===== src/rtl/display_scanner_pkg.sv =====
// Shared constants and helpers for the front-panel display selector.
// Imported by the interface, the scan timer and the top level.
package display_pkg;

   localparam logic [1:0] LED_OFF     = 2'b11;
   localparam int         SEG_BLANK   = 0;
   localparam logic       MODE_MANUAL = 1'b0;
   localparam logic       MODE_AUTO   = 1'b1;

   // Status LEDs are active-low; a masked channel shows both off.
   function automatic logic [1:0] led_map(
      input logic [1:0] flag,
      input logic       en
   );
      return en ? ~flag : LED_OFF;
   endfunction

endpackage


===== src/rtl/display_scanner_if.sv =====
// Panel bus: datapath channels and switches in, display pins out.
// master = board/datapath side, slave = display_scanner.
interface display_scanner_if #(
   parameter int NCH = 4,
   parameter int DW  = 8
);
   localparam int IW = $clog2(NCH);

   logic [NCH*DW-1:0] CH_DATA;
   logic [NCH*2-1:0]  CH_FLAG;
   logic [IW-1:0]     SW_SEL;
   logic              MODE;
   logic              FREEZE;
   logic [DW-1:0]     SEG;
   logic [1:0]        LED;
   logic [IW-1:0]     CH_IDX;

   modport master (
      output CH_DATA, CH_FLAG, SW_SEL, MODE, FREEZE,
      input  SEG, LED, CH_IDX
   );

   modport slave (
      input  CH_DATA, CH_FLAG, SW_SEL, MODE, FREEZE,
      output SEG, LED, CH_IDX
   );
endinterface


===== src/rtl/display_scanner_timer.sv =====
// Dwell counter with wrap-around channel index for auto-scan.
// load takes priority over the advance; clear zeroes the dwell count.
module scan_timer
   import display_pkg::*;
#(
   parameter int NCH      = 4,
   parameter int SCAN_DIV = 50_000_000
) (
   input  logic                   clk_i,
   input  logic                   rst_ni,
   input  logic                   en_i,
   input  logic                   clr_i,
   input  logic                   load_i,
   input  logic [$clog2(NCH)-1:0] load_val_i,
   output logic [$clog2(NCH)-1:0] idx_o,
   output logic [$clog2(NCH)-1:0] idx_nxt_o
);
   localparam int IW = $clog2(NCH);
   localparam int CW = $clog2(SCAN_DIV);
   localparam logic [CW-1:0] TC   = CW'(SCAN_DIV - 1);
   localparam logic [IW-1:0] LAST = IW'(NCH - 1);

   logic [CW-1:0] cnt_q, cnt_d;
   logic [IW-1:0] idx_q, idx_d;

   always_comb begin
      cnt_d = cnt_q;
      idx_d = idx_q;
      if (clr_i) cnt_d = '0;
      if (load_i) begin
         idx_d = load_val_i;
      end else if (en_i) begin
         if (cnt_q == TC) begin
            cnt_d = '0;
            // >= also folds an out-of-range manual index back to 0
            idx_d = (idx_q >= LAST) ? '0 : idx_q + 1'b1;
         end else begin
            cnt_d = cnt_q + 1'b1;
         end
      end
   end

   always_ff @(posedge clk_i or negedge rst_ni) begin
      if (!rst_ni) begin
         cnt_q <= '0;
         idx_q <= '0;
      end else begin
         cnt_q <= cnt_d;
         idx_q <= idx_d;
      end
   end

   assign idx_o     = idx_q;
   assign idx_nxt_o = idx_d;
endmodule


===== src/rtl/display_scanner.sv =====
// Front-panel selector: channel mux, flag masking, blanking and
// the freeze-able output register around the scan timer.
module display_scanner
   import display_pkg::*;
#(
   parameter int NCH      = 4,
   parameter int DW       = 8,
   parameter int SCAN_DIV = 50_000_000,
   parameter logic [NCH-1:0] FLAG_MASK = NCH'(4'b1000)
) (
   input logic CLK,
   input logic RST_N,
   display_scanner_if.slave bus
);
   localparam int IW = $clog2(NCH);

   logic          frz;
   logic          auto_m;
   logic [IW-1:0] idx;
   logic [IW-1:0] idx_nxt;
   logic [DW-1:0] seg_q, seg_d;
   logic [1:0]    led_q, led_d;

   assign frz    = bus.FREEZE;
   assign auto_m = (bus.MODE == MODE_AUTO);

   // Frozen: timer fully idle, so the dwell count and index hold.
   scan_timer #(
      .NCH      (NCH),
      .SCAN_DIV (SCAN_DIV)
   ) u_timer (
      .clk_i      (CLK),
      .rst_ni     (RST_N),
      .en_i       (!frz && auto_m),
      .clr_i      (!frz && !auto_m),
      .load_i     (!frz && !auto_m),
      .load_val_i (bus.SW_SEL),
      .idx_o      (idx),
      .idx_nxt_o  (idx_nxt)
   );

   always_comb begin
      seg_d = seg_q;
      led_d = led_q;
      if (!frz) begin
         if (int'(idx_nxt) < NCH) begin
            seg_d = bus.CH_DATA[int'(idx_nxt)*DW +: DW];
            led_d = led_map(bus.CH_FLAG[int'(idx_nxt)*2 +: 2],
                            FLAG_MASK[idx_nxt]);
         end else begin
            seg_d = DW'(SEG_BLANK);
            led_d = LED_OFF;
         end
      end
   end

   always_ff @(posedge CLK or negedge RST_N) begin
      if (!RST_N) begin
         seg_q <= DW'(SEG_BLANK);
         led_q <= LED_OFF;
      end else begin
         seg_q <= seg_d;
         led_q <= led_d;
      end
   end

   assign bus.SEG    = seg_q;
   assign bus.LED    = led_q;
   assign bus.CH_IDX = idx;
endmodule

===== src/flat_wrapper.sv =====
// flat-port wrapper written by rule: the top's interface ports become plain ports
module display_scanner_flat import display_pkg::*;
#(
   parameter int NCH      = 4,
   parameter int DW       = 8,
   parameter int SCAN_DIV = 50_000_000,
   parameter logic [NCH-1:0] FLAG_MASK = NCH'(4'b1000)
)
  (CLK, RST_N, bus_CH_DATA, bus_CH_FLAG, bus_SW_SEL, bus_MODE, bus_FREEZE, bus_SEG, bus_LED, bus_CH_IDX);
  display_scanner_if #(.NCH(NCH), .DW(DW)) bus_i ();
  input logic CLK;
  input logic RST_N;
  input wire logic [$bits(bus_i.CH_DATA)-1:0] bus_CH_DATA;
  input wire logic [$bits(bus_i.CH_FLAG)-1:0] bus_CH_FLAG;
  input wire logic [$bits(bus_i.SW_SEL)-1:0] bus_SW_SEL;
  input wire logic [$bits(bus_i.MODE)-1:0] bus_MODE;
  input wire logic [$bits(bus_i.FREEZE)-1:0] bus_FREEZE;
  output wire logic [$bits(bus_i.SEG)-1:0] bus_SEG;
  output wire logic [$bits(bus_i.LED)-1:0] bus_LED;
  output wire logic [$bits(bus_i.CH_IDX)-1:0] bus_CH_IDX;
  assign bus_i.CH_DATA = bus_CH_DATA;
  assign bus_i.CH_FLAG = bus_CH_FLAG;
  assign bus_i.SW_SEL = bus_SW_SEL;
  assign bus_i.MODE = bus_MODE;
  assign bus_i.FREEZE = bus_FREEZE;
  assign bus_SEG = bus_i.SEG;
  assign bus_LED = bus_i.LED;
  assign bus_CH_IDX = bus_i.CH_IDX;
  display_scanner #(.NCH(NCH), .DW(DW), .SCAN_DIV(SCAN_DIV), .FLAG_MASK(FLAG_MASK)) u_core (.CLK(CLK), .RST_N(RST_N), .bus(bus_i));
endmodule

===== config.mk =====
export PLATFORM = ihp-sg13g2
export DESIGN_NAME = display_scanner_flat
export DESIGN_NICKNAME = d
export VERILOG_FILES = /design/src/rtl/display_scanner_pkg.sv /design/src/rtl/display_scanner_if.sv /design/src/rtl/display_scanner_timer.sv /design/src/rtl/display_scanner.sv /design/src/flat_wrapper.sv
export SDC_FILE = /design/constraint.sdc
export NUM_CORES = 1
export LEC_CHECK = 0
export ABC_AREA = 1
export BUFFER_PORTS_ARGS = -buffer_cell sg13g2_buf_2
export CAP_MARGIN = 0
export CORE_MARGIN = 18
export CORE_UTILIZATION = 55
export CTS_CLUSTER_SIZE = 8
export DETAILED_ROUTE_END_ITERATION = 8
export PLACE_DENSITY = 0.79
export SYNTH_ARGS = -nofsm -noshare
export SYNTH_HDL_FRONTEND = slang
export SYNTH_HIERARCHICAL = 1
export SYNTH_SLANG_ARGS = --single-unit

===== constraint.sdc =====
create_clock -name CLK -period 1.8 [get_ports CLK]
set_input_delay 0.36 -clock CLK [delete_from_list [all_inputs] [get_ports CLK]]
set_output_delay 0.36 -clock CLK [all_outputs]
set_load 0.005 [all_outputs]

==> flow_metrics.tcl, run 1 <==
set metrics [dict create \
    postCtsSetupBuffers 0 \
    gr-total-overflow 0 \
    max_cap_violations 0 \
    synth_area_per_cell_um2 13.00 \
    peakVddDrop_mv 6.096 \
    areaGrowthSynthToFinish_pct 17.01 \
    fanout_violations 0 \
    worstPathRequired_ns 1.91 \
    crit_path_cell_trace "inv_1, nor4_2, and4_1, nand3_1, nand2b_1, nand3_1, o21ai_1, buf_2, buf_1, nand2b_1, nand2_1, nand2_1, nand2_1, nand2_1" \
    grt_antenna_before_repair 0 \
    worstMarginPinSlew_ns 0.2335 \
    dr.pass1.iters 4 \
    post-synth-top-area-cell "sg13g2_dfrbpq_1" \
    detail_routed_via_count_per_cell 5.373 \
    setup_viol 0 \
    critical-path-max-stage-delay_ns 0.21 \
    status "finished clean" \
    gr-max-usage-layer "Metal2" \
    worstSetupStartpointType "register" \
    worst-r2r-setup-slack_ns 0.18 \
    worst_clock_skew_ns 0.003919 \
    place_congestion 0.5423 \
    avgRoutedWirePerCell_um 18.32 \
    antenna_cells_inserted 0 \
    port_buffers 51 \
    grt_setup_unrepaired "no" \
    die_area_mm2 0.01545 \
    layout.nets 462 \
    fin_setup_tns_ns 0 \
    worst-path-max-fanout 6 \
    vias 2235 \
    cts.htree.levels 3 \
    synthesized_netlist_cell_count 330 \
    metal2Wirelength_mm 4.246 \
    synth_net_count 376 \
    cp_slowest_cell "sg13g2_dfrbpq_1" \
    arrival_ns 1.73 \
    hold_path.class "input pin to async pin" \
    path_common_cell "sg13g2_nand2_1" \
    grt_first_pass_wirelength_mm 12.27 \
    die_width_um 124.3 \
    final-hold-violation-count 0 \
    share_of_post_route_cells_with_drive_strength_above_1_pct 19.23 \
    gate_family_responsible_for_the_most_delay_along_the_worst_path "simple AND/OR/NAND/NOR gates" \
    drt_iter0_drc 126 \
    synthDistinctLibCells 26 \
    slew_headroom_pct 90.69 \
    totalWireLength_mm 7.621 \
    wl_metal4_um 240 \
    worst_skew_pair_latency_ns 0.22 \
    grt_util_metal4_pct 0 \
    gr-usage-metal2_pct 19.12 \
    globalRoutemetal3Util_pct 10.18 \
    synth.ff_latch_count 38 \
    layout.core_utilization_pct 65.72 \
    initial_standard_cell_utilization_of_the_core_pct 56.17 \
    numCtsBuffers 9 \
    num-fill-cells 405 \
    grt_start_max_net_pins 9 \
    finalCriticalPeriod_ns 1.624 \
    tritoncts "built" \
    yosysTopAreaCellShare_pct 43.40 \
    floorplan.die.height_um 124.3 \
    first_global_vias 2164 \
    cts_buffer_depth 2 \
    metal3WireLength_mm 3.129 \
    detail_route.drc_violations 0 \
    finalCritPeriodShare_pct 90.23 \
    critical_path_buf_inv_count 3 \
    design.portCount 58 \
    hpwl_mm 6.225 \
    tap_cell_count 0 \
    ys.warnings.count 5 \
    cts.clk_slew.worst_paths_ns 0.04 \
    timing.setup.critical_path_class "register to register" \
    place_inst 405 \
    clk_tree_root_cell "sg13g2_buf_4" \
    core_area_mm2 0.007637 \
    endpoint_kind "register" \
    max_clock_freq_ghz 0.6157 \
    final-instance-count-excl-fill 416 \
    max_slew_violation_count 0 \
    post_synth_main_area_contributors "sg13g2_dfrbpq_1 43%, sg13g2_nand2_1 15%, sg13g2_inv_1 6.7%" \
    ys_seq_area_share_pct 43.40 \
    tritoncts_num_sinks 38 \
    ant_nets 0 \
    power_per_cell_area_mw_per_mm2 363.5 \
    post_synthesis_cell_area_mm2 0.004289 \
    power.static_leakage_nw 185.2 \
    gr_util_all_layers_pct 7.032 \
    fp-row-count 23 \
]
## synth_stat cells
| cell type | instances |
|---|---|
| sg13g2_and4_1 | 1 |
| sg13g2_xnor2_1 | 2 |
| sg13g2_nand2_2 | 1 |
| sg13g2_nor2b_1 | 14 |
| sg13g2_nor3_1 | 7 |
| sg13g2_nor3_2 | 2 |
| sg13g2_inv_1 | 53 |
| sg13g2_inv_2 | 1 |
| sg13g2_a21o_1 | 2 |
| sg13g2_nand4_1 | 6 |
| sg13g2_nor2b_2 | 1 |
| sg13g2_buf_4 | 2 |
| sg13g2_nand3_1 | 29 |
| sg13g2_nand2_1 | 86 |
| sg13g2_buf_16 | 2 |
| sg13g2_xor2_1 | 1 |
| sg13g2_nor4_1 | 2 |
| sg13g2_buf_8 | 2 |
| sg13g2_buf_2 | 1 |
| sg13g2_dfrbpq_1 | 38 |
| sg13g2_nor2_1 | 29 |
| sg13g2_a21oi_1 | 8 |
| sg13g2_nor2_2 | 3 |
| sg13g2_and2_1 | 3 |
| sg13g2_nand2b_1 | 15 |
| sg13g2_o21ai_1 | 19 |
## power by group
group	switching (mW)	total (mW)	internal, mW
Combinational	0.124	0.243	0.119
Sequential	0.0172	1.22	1.20
Clock	0.176	0.363	0.186
## worst paths after layout
| check | from | to | cells after the start |
|---|---|---|---|
| min in group CLK | u_core/bus.SEG[0]$_DFFE_PN0N_ | u_core/bus.SEG[0]$_DFFE_PN0N_ | 2 |
| worst max register to register | u_core/u_timer/cnt_q[17]$_DFF_PN0_ | u_core/bus.SEG[2]$_DFFE_PN0N_ | 14 |
| max in group asynchronous | RST_N | u_core/u_timer/cnt_q[23]$_DFF_PN0_ | 3 |
| worst min-delay path | RST_N | u_core/bus.SEG[1]$_DFFE_PN0N_ | 1 |
| worst min register to register | u_core/bus.SEG[0]$_DFFE_PN0N_ | u_core/bus.SEG[0]$_DFFE_PN0N_ | 2 |
| worst max-delay path | u_core/u_timer/cnt_q[17]$_DFF_PN0_ | u_core/bus.SEG[2]$_DFFE_PN0N_ | 14 |
## state kept, by name, indices dropped and copies added, names as in the netlist
signal and flops:
u_core/bus.SEG 8, u_core/u_timer/idx_o 2, u_core/bus.LED 2, u_core/u_timer/cnt_q 26
## area by class of cell
| cell class | instances | area, µm² | share of cell area [%] |
|---|---|---|---|
| clock buffers | 9 | 130.6 | 2.603 |
| repair buffers | 82 | 718.5 | 14.32 |
| inverters | 54 | 295.7 | 5.893 |
| multi-input cells | 231 | 2001 | 39.88 |
| flip-flops and latches | 38 | 1862 | 37.09 |
| clock inverters | 2 | 10.89 | 0.2169 |
## cell usage in the layout, fill, tap and decap left out, types with 3 or more instances in the layout
cell type | Yosys | final
sg13g2_nor3_1 | 7 | 5
sg13g2_o21ai_1 | 19 | 19
sg13g2_buf_1 | 0 | 25
sg13g2_inv_1 | 53 | 55
sg13g2_buf_2 | 1 | 55
sg13g2_dfrbpq_1 | 38 | 38
sg13g2_nor2_1 | 29 | 29
sg13g2_nor2b_1 | 14 | 14
sg13g2_nor3_2 | 2 | 4
sg13g2_nor2_2 | 3 | 3
sg13g2_nand2b_1 | 15 | 15
sg13g2_nand4_1 | 6 | 6
sg13g2_a21oi_1 | 8 | 7
sg13g2_nand2_1 | 86 | 85
sg13g2_and2_1 | 3 | 3
sg13g2_buf_4 | 2 | 10
sg13g2_nand3_1 | 29 | 29
## through the flow
step	area [µm²]	total power, mW	hold WS (ns)	setup slack, ns
6_report	5019	1.824	0.2968	0.1759
5_1_grt	5019	1.906	0.2760	0.01242
4_1_cts	4970	1.837	0.2889	0.09347
3_5_place_dp	4828	1.473	0.2870	0.1226
3_3_place_gp	4828	1.467	0.2817	0.1261
2_1_floorplan	4289	1.386	0.2709	0.2757
## layer usage
layer / part of all wire [%] / vias to the layer above
Metal1: - / 1234
Metal2: 56 / 944
Metal3: 41 / 55
Metal4: 3.1 / 2
Metal5: 0.052 / -
## repair_timing
| item | 4_1_cts | 5_1_grt |
|---|---|---|
| endpoints found under the setup margin | 0 | 8 |
| hold buffers | 0 | 0 |
| endpoints found under the hold margin | 0 | 0 |
| resized for setup | 0 | 8 |
## cell families (layout without fill, tap and decap cells)
kind of cell | Yosys count | after routing | share of synthesized area, %
compound gates | 29 | 29 | 6.303
xor+xnor | 3 | 3 | 1.015
buf+inv | 61 | 147 | 11.00
flops | 38 | 38 | 43.40
simple gates | 199 | 199 | 38.28
Power figures use the tool's default switching activity.
==> inputs of run 2 (changes only) <==
--- a/config.mk
+++ b/config.mk
@@ -8,8 +8,10 @@
 export ABC_AREA = 1
 export BUFFER_PORTS_ARGS = -buffer_cell sg13g2_buf_2
 export CAP_MARGIN = 0
+export CELL_PAD_IN_SITES_DETAIL_PLACEMENT = 2
+export CELL_PAD_IN_SITES_GLOBAL_PLACEMENT = 2
 export CORE_MARGIN = 18
-export CORE_UTILIZATION = 55
+export CORE_UTILIZATION = 33
 export CTS_CLUSTER_SIZE = 8
 export DETAILED_ROUTE_END_ITERATION = 8
 export PLACE_DENSITY = 0.79
==> run 2 against run 1 <==
Compared with the run above: register-to-register slack got worse by 0.02 ns; final cell count stayed put; clock power up 3%; final area grew 2.3%; utilization fell by 25 points; worst setup slack worse by 0.015 ns; global-route usage down 0.80 points; critical path depth is the same.
==> flow_metrics.tcl, run 2 (same netlist as run 1, synthesis figures left out) <==
set metrics [dict create \
    hpwl_mm 8.158 \
    place_inst 403 \
    clk_network_pwr_share_pct 19.9 \
    largest_reg_flops 26 \
    power.static_leakage_nw 464.1 \
    fp-row-count 29 \
    fanout_violations 0 \
    drt_iter0_drc 82 \
    initial_standard_cell_utilization_of_the_core_pct 34.40 \
    tritoncts "built" \
    arrival_ns 1.75 \
    setup_viol 0 \
    power_per_cell_area_mw_per_mm2 365.8 \
    clk_tree_root_cell "sg13g2_buf_4" \
    critical-path-max-stage-delay_ns 0.20 \
    total_switching_power_mw 0.3483 \
    switching_share_pct 18.54 \
    final_cell_mix "79 x sg13g2_nand2_1, 54 x sg13g2_buf_2, 53 x sg13g2_inv_1" \
    crit_path_cell_trace "inv_4, nor4_2, nand4_1, nor2b_1, nand3_1, nand2b_1, xor2_1, a21oi_2, buf_8, nor2b_1, nand2_1, nand2_1, nand2_1, nand2_1" \
    endpoint_kind "register" \
    worstSetupStartpointType "register" \
    share_of_post_route_cells_with_drive_strength_above_1_pct 23.56 \
    grt_setup_unrepaired "yes" \
    final-instance-count-excl-fill 416 \
    worstMarginPinSlew_ns 0.3500 \
    design.portCount 58 \
    placed_cell_area_mm2 0.004819 \
    cp_slowest_cell "sg13g2_dfrbpq_2" \
    timing.setup.critical_path_class "register to register" \
    status "finished clean" \
    floorplan.die.height_um 150.0 \
    worst-path-max-fanout 5 \
    cts_buffer_depth 2 \
    fin_setup_tns_ns 0 \
    slew_headroom_pct 86.04 \
    tap_cell_count 0 \
    avgRoutedWirePerCell_um 23.55 \
    cts.htree.levels 3 \
    finalCritPeriodShare_pct 91.08 \
    finalCriticalPeriod_ns 1.639 \
    ant_nets 0 \
    max_slew_violation_count 0 \
    worst-r2r-setup-slack_ns 0.16 \
    worstPathRequired_ns 1.91 \
    core_area_mm2 0.01247 \
    regMostFlops "u_core/u_timer/cnt_q" \
    path_common_cell "sg13g2_nand2_1" \
    die_width_um 150.0 \
    power.sequential.fraction_pct 64.8 \
    layout.nets 462 \
    max_clock_freq_ghz 0.6100 \
    internal_power_mw 1.530 \
    die_area_mm2 0.02250 \
    finalWorstSetupSlack_ns 0.1606 \
    worst_clock_skew_ns 0.005026 \
    vias 2266 \
    detailedPlace.worstSlack_ns 0.05139 \
    finalHoldWorstSlack_ns 0.2924 \
    grt_first_pass_wirelength_mm 15.77 \
    areaGrowthSynthToFinish_pct 19.71 \
    totalWireLength_mm 9.797 \
    antenna_cells_inserted 0 \
    hold_path.class "register to register" \
    grt_start_max_net_pins 9 \
    detail_route.drc_violations 0 \
    port_buffers 51 \
    place_congestion 0.5580 \
    dr.pass1.iters 4 \
    grt_antenna_before_repair 0 \
    gate_family_responsible_for_the_most_delay_along_the_worst_path "simple AND/OR/NAND/NOR gates" \
    numCtsBuffers 9 \
    cts.clk_slew.worst_paths_ns 0.04 \
    first_global_vias 2542 \
    gr-total-overflow 0 \
    tritoncts_num_sinks 38 \
    gr_util_all_layers_pct 6.227 \
    critical_path_buf_inv_count 2 \
    peakVddDrop_mv 2.797 \
    layout_commonest_cell "sg13g2_nand2_1" \
    max_cap_violations 0 \
    p_comb_share_pct 15.2 \
    worst_skew_pair_latency_ns 0.23 \
    detail_routed_via_count_per_cell 5.447 \
    final-hold-violation-count 0 \
    final_cell_area_mm2 0.005135 \
]
[run 2: changes by cell type in the layout (fill, tap and decap cells not counted), moves of 2 or more]
cell | previous run | this run
sg13g2_nand2_2 | 2 | 8
sg13g2_nor2b_1 | 14 | 9
sg13g2_nor2b_2 | 1 | 6
sg13g2_nand2_1 | 85 | 79
sg13g2_buf_1 | 25 | 22
sg13g2_buf_8 | 1 | 5
sg13g2_inv_1 | 55 | 53
[run 2: worst min-delay path: cells and delay by family, from the launching register on]
kind / cells / cell delay (ns)
flip-flops: 1 / 0.18
AND/OR/NAND/NOR: 2 / 0.08
[run 2: timing repair]
action,4_1_cts,5_1_grt
hold buffers,0,0
gates resized for setup,0,30
setup endpoints to repair,0,10
setup buffers,0,2
[run 2: worst paths after layout]
kind	to	from	cells after the start
worst max-delay path	u_core/bus.SEG[6]$_DFFE_PN0N_	u_core/u_timer/cnt_q[14]$_DFF_PN0_	14
worst min register to register	u_core/bus.SEG[4]$_DFFE_PN0N_	u_core/bus.SEG[4]$_DFFE_PN0N_	2
min in group asynchronous	u_core/bus.SEG[5]$_DFFE_PN0N_	RST_N	1
worst min-delay path	u_core/bus.SEG[4]$_DFFE_PN0N_	u_core/bus.SEG[4]$_DFFE_PN0N_	2
worst max register to register	u_core/bus.SEG[6]$_DFFE_PN0N_	u_core/u_timer/cnt_q[14]$_DFF_PN0_	14
max in group asynchronous	u_core/u_timer/cnt_q[20]$_DFF_PN0_	RST_N	3
[run 2: stage by stage]
stage / total power [mW] / util, %
CTS: 1.867 / 39.78
finish: 1.879 / 41.18
detailed placement: 1.489 / 38.64
global route: 1.963 / 41.18
global placement: 1.477 / 38.64
floorplan: 1.386 / -
[run 2: area by class of cell]
| class | instances | area, µm² |
|---|---|---|
| fill | 903 | 7336 |
| clock inverter | 2 | 10.89 |
| sequential | 38 | 1863 |
| multi-input combinational | 231 | 2045 |
| clock buffer | 9 | 130.6 |
| timing repair buffer | 82 | 782.0 |
| inverter | 54 | 303.0 |
[run 2: power by group through the flow]
stage / registers, mW / clock network [mW] / logic (mW)
after global placement: 1.23 / 0 / 0.247
after CTS: 1.22 / 0.390 / 0.259
final: 1.22 / 0.375 / 0.286
after global routing: 1.22 / 0.422 / 0.321
after detailed placement: 1.23 / 0 / 0.258
after floorplan: 1.23 / 0 / 0.156
[run 2: layer usage]
metal / routed length [µm] / share of wire [%] / vias to the layer above / track usage (%)
Metal5: 0 / 0 / - / 0
Metal4: 126 / 1.3 / 0 / 0
Metal3: 3984 / 41 / 21 / 9.020
Metal2: 5686 / 58 / 1011 / 16.76
Metal1: - / - / 1234 / -
